===== config.mk =====
export PLATFORM = ihp-sg13g2
export DESIGN_NAME = fetch_queue
export DESIGN_NICKNAME = d
export VERILOG_FILES = /design/src/rtl/fetch_queue_pkg.sv /design/src/rtl/fetch_queue_sync_fifo.sv /design/src/rtl/fetch_queue.sv
export SDC_FILE = /design/constraint.sdc
export NUM_CORES = 1
export LEC_CHECK = 0
export BUFFER_PORTS_ARGS = -buffer_cell sg13g2_buf_4
export CAP_MARGIN = 10
export CORE_ASPECT_RATIO = 0.7
export CORE_UTILIZATION = 31
export CTS_BUF_LIST = sg13g2_buf_8
export CTS_CLUSTER_DIAMETER = 60
export DETAILED_ROUTE_END_ITERATION = 10
export GPL_ROUTABILITY_DRIVEN = 0
export PLACE_DENSITY = 0.5
export RECOVER_POWER = 50
export SLEW_MARGIN = 10
export SYNTH_ARGS = -nofsm -noshare
export SYNTH_HDL_FRONTEND = slang
export SYNTH_SLANG_ARGS = --single-unit

===== constraint.sdc =====
create_clock -name clk -period 2.8 [get_ports clk]
set_input_delay 0.56 -clock clk [delete_from_list [all_inputs] [get_ports clk]]
set_output_delay 0.56 -clock clk [all_outputs]
set_load 0.02 [all_outputs]

===== src/rtl/fetch_queue_pkg.sv =====
// Shared constants for the instruction fetch queue.
package fetch_queue_pkg;

   localparam int unsigned XLEN = 32;
   localparam logic [31:0] NOP_INSTR = 32'h00000013;
   // Low two bits of every 32-bit (non-compressed) RV32I encoding.
   localparam logic [1:0] RVI_LEN_BITS = 2'b11;

   function automatic logic is_illegal(input logic [1:0] low_bits);
      return low_bits != RVI_LEN_BITS;
   endfunction

endpackage


===== src/rtl/fetch_queue_sync_fifo.sv =====
// Generic circular FIFO with qualified push/pop, flush to empty and occupancy count.
module sync_fifo #(
   parameter int unsigned Width = 32,
   parameter int unsigned Depth = 4
) (
   input  logic                           clk,
   input  logic                           reset,
   input  logic                           flush,
   input  logic                           push,
   input  logic [Width-1:0]               wdata,
   input  logic                           pop,
   output logic [Width-1:0]               rdata,
   output logic                           full,
   output logic                           empty,
   output logic [$clog2(Depth+1)-1:0]     count
);

   localparam int unsigned PtrW = $clog2(Depth);
   localparam int unsigned CntW = $clog2(Depth + 1);

   logic [Width-1:0] mem [Depth];
   logic [PtrW-1:0]  head_q, tail_q;
   logic [CntW-1:0]  count_q, count_d;
   logic             push_en, pop_en;

   assign full    = (count_q == CntW'(Depth));
   assign empty   = (count_q == '0);
   assign push_en = push && !full && !flush;
   assign pop_en  = pop && !empty && !flush;
   assign rdata   = mem[head_q];
   assign count   = count_q;

   always_comb begin
      count_d = count_q;
      if (push_en && !pop_en) begin
         count_d = count_q + CntW'(1);
      end else if (pop_en && !push_en) begin
         count_d = count_q - CntW'(1);
      end
   end

   // Depth is a power of two, so pointers wrap naturally.
   always_ff @(posedge clk) begin
      if (reset || flush) begin
         head_q  <= '0;
         tail_q  <= '0;
         count_q <= '0;
      end else begin
         if (push_en) tail_q <= tail_q + PtrW'(1);
         if (pop_en)  head_q <= head_q + PtrW'(1);
         count_q <= count_d;
      end
   end

   always_ff @(posedge clk) begin
      if (push_en) mem[tail_q] <= wdata;
   end

endmodule


===== src/rtl/fetch_queue.sv =====
// Fetch-to-decode instruction queue: tags non-32-bit encodings and zeroes idle outputs.
module fetch_queue
   import fetch_queue_pkg::*;
#(
   parameter int unsigned DEPTH = 4,
   parameter int unsigned XLEN  = fetch_queue_pkg::XLEN
) (
   input  logic                         clk,
   input  logic                         reset,
   input  logic                         in_valid,
   input  logic [XLEN-1:0]              in_pc,
   input  logic [XLEN-1:0]              in_instr,
   output logic                         in_ready,
   output logic                         out_valid,
   output logic [XLEN-1:0]              out_pc,
   output logic [XLEN-1:0]              out_instr,
   output logic                         out_illegal,
   input  logic                         out_ready,
   input  logic                         flush,
   output logic [$clog2(DEPTH+1)-1:0]   count
);

   localparam int unsigned EntryW = 2 * XLEN + 1;

   logic [EntryW-1:0] wdata, rdata;
   logic              full, empty;

   assign wdata = {is_illegal(in_instr[1:0]), in_pc, in_instr};

   sync_fifo #(
      .Width (EntryW),
      .Depth (DEPTH)
   ) u_fifo (
      .clk   (clk),
      .reset (reset),
      .flush (flush),
      .push  (in_valid),
      .wdata (wdata),
      .pop   (out_ready),
      .rdata (rdata),
      .full  (full),
      .empty (empty),
      .count (count)
   );

   assign in_ready  = !full;
   assign out_valid = !empty;

   always_comb begin
      out_illegal = 1'b0;
      out_pc      = '0;
      out_instr   = '0;
      if (out_valid) begin
         out_illegal = rdata[EntryW-1];
         out_pc      = rdata[2*XLEN-1:XLEN];
         out_instr   = rdata[XLEN-1:0];
      end
   end

endmodule


* After elaboration in Yosys (flattened, before gate mapping) *
Memories as Yosys holds them, arrays and structs flattened. A register that Yosys moved wholly into a read port is not among the register bits.
Cells that the tools add are included.

cells by class
  $add $sub $neg = 4
  div/mod/pow operators = 0
  shift operators = 0
  multipliers = 0
  bitwise gates (word level) = 0
  mux-type cells = 9
  reductions and logical operators = 14
  $lt $le $gt $ge = 0
  eq/ne operators = 2

operators by type and width
  operator                                                            number
  32-bit 2-to-1 mux                                                   2
  1-bit logical AND                                                   6
  3-bit 2-to-1 mux                                                    2
  1-bit zero test                                                     5
  2-bit by 1-bit adder with 2-bit output, second input constant       2
  2-bit 2-to-1 mux                                                    2
  3-bit by 1-bit adder with 3-bit output, second input constant       1
  3-bit == test, second input constant                                1
  3-bit zero test                                                     1
  1-bit 2-to-1 mux                                                    3
  3-bit by 1-bit subtractor with 3-bit output, second input constant  1
  2-bit inequality test, second input constant                        1
  2-bit nonzero test                                                  1
  1-bit logical OR                                                    1

storage, ports and cells
  latch bits = 0
  bits in writable memories = 260
  memories kept = 1
  ROM bits = 0
  bits in registers = 7
  output and inout bits = 70
  logic and storage cells = 33

memories
  memory      depth  bits a word  read ports  clocked after Yosys merged registers in  write ports  RTL line                     text
  u_fifo.mem  4      65           1           1                                        1            fetch_queue_sync_fifo.sv:21  logic [Width-1:0] mem [Depth];

* Longest topological paths before layout *
Gate-level depths: netlist of the first run.

  depth after elaboration = 8
  depth in mapped cells = 8
  gate-level depth less buffers = 4

* By module *
From an unflattened synthesis of the first run, not the netlist that was laid out.

unflattened totals
  cells, all modules = 767
  area total of the unflattened synthesis = 22810.6 um2

modules (own cells, without submodules)
  module       instances  cells an instance  sequential area each (um2)  area each (um2)
  sync_fifo    1          692                13178.0                     21816.3
  fetch_queue  1          75                 0.0                         994.3

* Worst setup path after synthesis of the first run *
Ideal clock, no wire load.

  path type = flip-flop to output port
  from = reg (tool-made name)
  to = out out_instr[0]
  required time = 2240 ps
  path slack = 1284 ps
  arrival time = 956 ps
  cell stages (with the launch flop) = 6
  path through = dfrbpq_1 buf_1 buf_2 buf_4 mux4_1 and2_1

RTL lines
  element        RTL line           text
  end, declared  fetch_queue.sv:16  output logic [XLEN-1:0] out_instr,

==> results of run 1 <==
==> metal layers <==
| layer | vias to the layer above | routed length (um) |
|---|---|---|
| Metal5 | - | 0 |
| Metal4 | 0 | 28 |
| Metal3 | 14 | 20300 |
| Metal2 | 3100 | 19900 |
| Metal1 | 3787 | - |
==> worst register-to-register path: cells and delay by family (launching register included) <==
family / cells / stage delay [ps]
DFF: 1 / 260
buffers and inverters: 2 / 580
and+or+nand+nor: 2 / 420
muxes: 1 / 220
AOI/OAI and AO/OA: 1 / 280
==> registers in the layout, summed over array words and instances (netlist names), named ones only <==
name,flops
u_fifo.mem,260
u_fifo.count,3
u_fifo.head_q,2
u_fifo.tail_q,2
==> kinds of logic after synthesis <==
| kind of cell | after synthesis | share of synthesized area [%] |
|---|---|---|
| buffers and inverters | 67 | 6.99 |
| xor gates and xnor gates | 3 | 0.189 |
| muxes | 326 | 31.3 |
| other | 1 | 0.0315 |
| AOI/OAI and AO/OA | 9 | 0.410 |
| DFF | 269 | 57.3 |
| and+or+nand+nor | 94 | 3.78 |
==> worst min path at each step <==
stage	from	endpoint	depth (start not counted)
detailed placement	u_fifo.mem[1][52]	u_fifo.mem[1][52]	1
finish	u_fifo.mem[3][32]	u_fifo.mem[3][32]	1
CTS	u_fifo.mem[3][45]	u_fifo.mem[3][45]	1
floorplan	u_fifo.mem[2][14]	u_fifo.mem[2][14]	1
global placement	u_fifo.mem[1][8]	u_fifo.mem[1][8]	1
global route	u_fifo.mem[2][6]	u_fifo.mem[2][6]	1
==> layout by cell type, fill, tap and decap left out, types with 2 or more instances in the layout <==
cell / instances
a21o_1: 2
a21oi_1: 6
and2_1: 65
and4_1: 3
buf_1: 79
buf_2: 8
buf_4: 133
buf_8: 52
dfrbpq_1: 269
inv_1: 12
mux2_1: 261
mux4_1: 65
nand2_1: 5
nand3_1: 5
nand4_1: 2
nor2_1: 6
nor2b_1: 2
or3_1: 3
tiehi: 269
xor2_1: 2
==> power by group <==
group / internal, mW / total [mW] / switching (mW)
registers: 5.91 / 6.09 / 0.179
logic: 0.513 / 0.786 / 0.272
clock network: 1.35 / 2.41 / 1.05
==> cell type report <==
type / instances / area, sq um
multi-input combinational: 432 / 8210
sequential: 269 / 13200
fill: 4393 / 45200
clock buffer: 51 / 1200
clock inverter: 9 / 56.2
inverter: 5 / 27.2
tie: 269 / 1950
timing repair buffer: 222 / 2610
==> metrics by stage <==
step / std cells / instance area [sq um] / power, mW / setup slack (ps)
4_1_cts: 1257 / 27300 / 9.36 / 453
2_1_floorplan: 1037 / 25000 / 6.68 / 1280
6_report: 1257 / 27200 / 9.28 / 550
3_5_place_dp: 1197 / 26000 / 6.94 / 810
3_3_place_gp: 1197 / 26000 / 6.94 / 809
5_1_grt: 1257 / 27200 / 9.60 / 366
==> results.cfg, run 1 <==
[drt]
wl_per_cell_um = 32.0
via_per_inst = 5.49
drt-total-wl_mm = 40.2
via_count = 6901
drc = 0
ant_nets = 0
drt-initial-drc-count = 204
dr.pass1.iters = 4

[clocking]
cts_buffers = 45
cts_setup_buffers = 0
cts_resized = 0
clkLatencyLatePin_ps = 300
clk_root_buffer_cell = buf_8
clock-sinks = 269
cts_buffer_depth = 3
cts_tree = done
cts.reportedPaths.clkPinSlew_ps = 30
cts_hold_buf = 0
cts_max_level = 3

[global_routing]
grt_max_degree = 9
track_usage_pct = 5.61
use_metal2_pct = 12.1
antenna_found_initial = 0
use_metal4_pct = 0
grt_pass1_wl_mm = 60.6
grt_overflow_total = 0
busiest_layer = Metal2
use_metal3_pct = 10.5
grt_pass1_vias = 8033

[floorplan]
core-area_sq_mm = 0.0725
dieArea_sq_mm = 0.0948
num_io_pins = 139
num_tap_cells = 0
die_w_um = 361
die_y_um = 263
initial_core_util_pct = 31.8
rows = 59

[sta]
min_period_ps = 2250
fmax_mhz = 444
grt_setup_unrepaired = false
fin_crit_sh_pct = 80.4
relSlewSlack_pct = 83.3
finalHoldViolCount = 0
finClkSkew_ps = 11.2
slew_violations = 0
holdWs_ps = 316
drv_fanout = 0
setup_viol_count_final = 0
setup-tns-final_ps = 0
max_slew.worst_pin.slew_ps = 418

[logic_synthesis]
ys_top_cells_by_area = dfrbpq_1 57%, mux2_1 21%, mux4_1 11%
synth_top_cell_area_share_pct = 57.3
synth_area_sq_mm = 0.0230
syn_inst = 769
ys_ff_latch = 269
synth_top_cell_by_area = dfrbpq_1
yosysWarnings = 1
synth.distinct_cells = 28
synthTopCellsByCount = 269 x dfrbpq_1, 261 x mux2_1, 65 x and2_1, 65 x mux4_1, 25 x buf_16
synth_top_flop_cell = dfrbpq_1
synth-seq-area-share_pct = 57.3
synth.most_common_cell = dfrbpq_1
synth_area_per_cell_sq_um = 29.9

[critical_path]
critPathCapture = out_pc[0]
path_cells = buf_1 -> buf_2 -> mux4_1 -> and2_1 -> buf_4
slowest_stage = dfrbpq_1
path_class = flop to output pin
cp-start-kind = flop
cpPeakStageDelay_ps = 380
crit-reg2reg-capture = u_fifo.mem[3][26]
cp.arrival_ps = 1690
cp.buffers_inverters = 3
end_kind = output pin
reg2reg_from = u_fifo.count[0]
worstPathMaxFanout = 8
ff2ff_setup_slack_ps = 930
rr_worst_depth = 6
crit_family = buffers and inverters
worstPathRequired_ps = 2240
worst-path-stages = 5

[run]
maxCapViolCount = 0

[final_layout]
finish.utilization_pct = 37.6
layout-drive-gt1-share_pct = 15.5
syn_to_final_growth_pct = 18.4
antenna_cells = 0
fin_nets = 1313

[power_and_ir_drop]
powerDensity_mw_per_mm2 = 341
p_leak_nw = 3000
vdd_drop_max_v = 0.00262

[min_path]
worstHoldPathType = flop to flop

[placed_design]
port_buffers = 138
hpwl_mm = 30.3

[status]
status = completed
Power figures use the tool's default switching activity.
==> run 2, diff against run 1 <==
Settings changed: PLACE_DENSITY 0.5 to 0.52.
Clock period 2.8 ns to 1.87 ns, I/O delays scaled along.
==> run 2 against run 1 <==
  * Worst hold slack got worse by 45 ps
  * Clock skew fell by 2.6 ps
  * First-iteration DRC count rose by 18%
  * Setup slack got worse by 420 ps
  * Register-to-register slack worse by 720 ps
  * Critical path depth stayed put
  * Wire length shrank 2.1%
  * Critical endpoint is now out_pc[11]
  * Non-clock buffer count rose by 5
  * Clock-buffer cell count unchanged
==> results.cfg, run 2 (synthesized netlist as in run 1, its figures left out) <==
[status]
status = completed

[sta]
setup-tns-final_ps = 0
max_slew.worst_pin.slew_ps = 321
holdWs_ps = 271
drv_fanout = 0
fmax_mhz = 576
fin_crit_sh_pct = 92.9
relSlewSlack_pct = 87.2
slew_violations = 0
finClkSkew_ps = 8.60
finalHoldViolCount = 0
setup_viol_count_final = 0
grt_setup_unrepaired = false
min_period_ps = 1740

[power_and_ir_drop]
powerDensity_mw_per_mm2 = 509
p_leak_nw = 2990
vdd_drop_max_v = 0.00467
power.total_mw = 13.9

[floorplan]
die_w_um = 361
num_tap_cells = 0
initial_core_util_pct = 31.8
dieArea_sq_mm = 0.0948
num_io_pins = 139
die_y_um = 263
core-area_sq_mm = 0.0725
rows = 59

[min_path]
worstHoldPathType = primary input to flop
hp-start = in_instr[30]
whs_path_depth = 2
min_to = u_fifo.mem[3][30]

[global_routing]
busiest_layer = Metal2
use_metal2_pct = 12.3
grt_overflow_total = 0
grt_max_degree = 9
grt_pass1_vias = 7913
use_metal4_pct = 0
grt_pass1_wl_mm = 59.5
track_usage_pct = 5.50
antenna_found_initial = 0
use_metal3_pct = 9.84

[critical_path]
path_class = flop to output pin
worstPathRequired_ps = 1500
worstPathMaxFanout = 6
cp-start-kind = flop
rr_worst_depth = 6
cp.arrival_ps = 1360
reg2reg_from = u_fifo.count[0]
ff2ff_setup_slack_ps = 210
end_kind = output pin
crit-reg2reg-capture = u_fifo.mem[2][49]

[drt]
ant_nets = 0
drc = 0
dr.pass1.iters = 4
via_per_inst = 5.43
wl_per_cell_um = 31.2
drt-total-wl_mm = 39.4
drt-initial-drc-count = 240
via_count = 6851

[clocking]
cts_buffer_depth = 3
cts.reportedPaths.clkPinSlew_ps = 30
cts_buffers = 46
clkLatencyLatePin_ps = 300
cts_max_level = 3
cts_tree = done
clk_root_buffer_cell = buf_8
clock-sinks = 269
cts_hold_buf = 0

[placed_design]
port_buffers = 138
hpwl_mm = 29.7
placed_area_sq_mm = 0.0262

[final_layout]
fin_area_sq_mm = 0.0274
top_register = u_fifo.mem
layout_commonest_cell = tiehi
final_cell_mix = 269 x tiehi, 268 x dfrbpq_1, 261 x mux2_1
syn_to_final_growth_pct = 19.0
finish.utilization_pct = 37.8
fin_nets = 1319
antenna_cells = 0
layout-drive-gt1-share_pct = 17.0
largest_register_ff_count = 260

[run]
maxCapViolCount = 0
-- run 2: changes by cell type in the layout (fill, tap and decap cells not counted), sizes merged --
| cell | before | now |
|---|---|---|
| dlygate4sd2 | 1 | 0 |
| buf | 272 | 278 |
| inv | 14 | 13 |
-- run 2: layer usage --
| layer | vias to the layer above | routed length [um] |
|---|---|---|
| Metal1 | 3787 | - |
| Metal4 | 0 | 98 |
| Metal3 | 16 | 19200 |
| Metal5 | - | 0 |
| Metal2 | 3048 | 20100 |
-- run 2: per-stage QoR --
stage                     worst slack [ps]  cells
after floorplan                        540   1037
after global placement                47.9   1201
after detailed placement              10.2   1201
after CTS                             41.8   1260
after global routing                  2.47   1261
final                                  133   1261
-- run 2: final cells by class --
cell class | count | area, sq um
Sequential cell | 269 | 13200
Clock inverter | 8 | 70.8
Multi-Input combinational cell | 432 | 8220
Tie cell | 269 | 1950
Clock buffer | 51 | 1200
Inverter | 5 | 27.2
Timing Repair Buffer | 227 | 2730
Fill cell | 4394 | 45100
-- run 2: worst max-delay path by stage --
stage                                    to  slack [ps]
after floorplan                out_instr[0]         540
after global placement    u_fifo.mem[1][31]          50
after detailed placement  u_fifo.mem[1][31]          10
after CTS                        out_pc[27]          40
after global routing          out_instr[13]           2
final                            out_pc[11]         130
-- run 2: power breakdown --
group          switching (mW)  internal, mW
Combinational           0.408         0.774
Sequential              0.274          8.85
Clock                    1.59          2.04
Total                    2.27          11.7
-- run 2: critical path: stages (launching register included) --
cell	delay, ps
dfrbpq_1	210
buf_2	170
buf_2	230
mux4_1	280
and2_1	90
buf_4	80
-- run 2: what timing repair did --
action	4_1_cts	5_1_grt
setup buffers	0	1
resized for setup	2	5
pin swaps	0	1
endpoints found under the setup margin	8	18
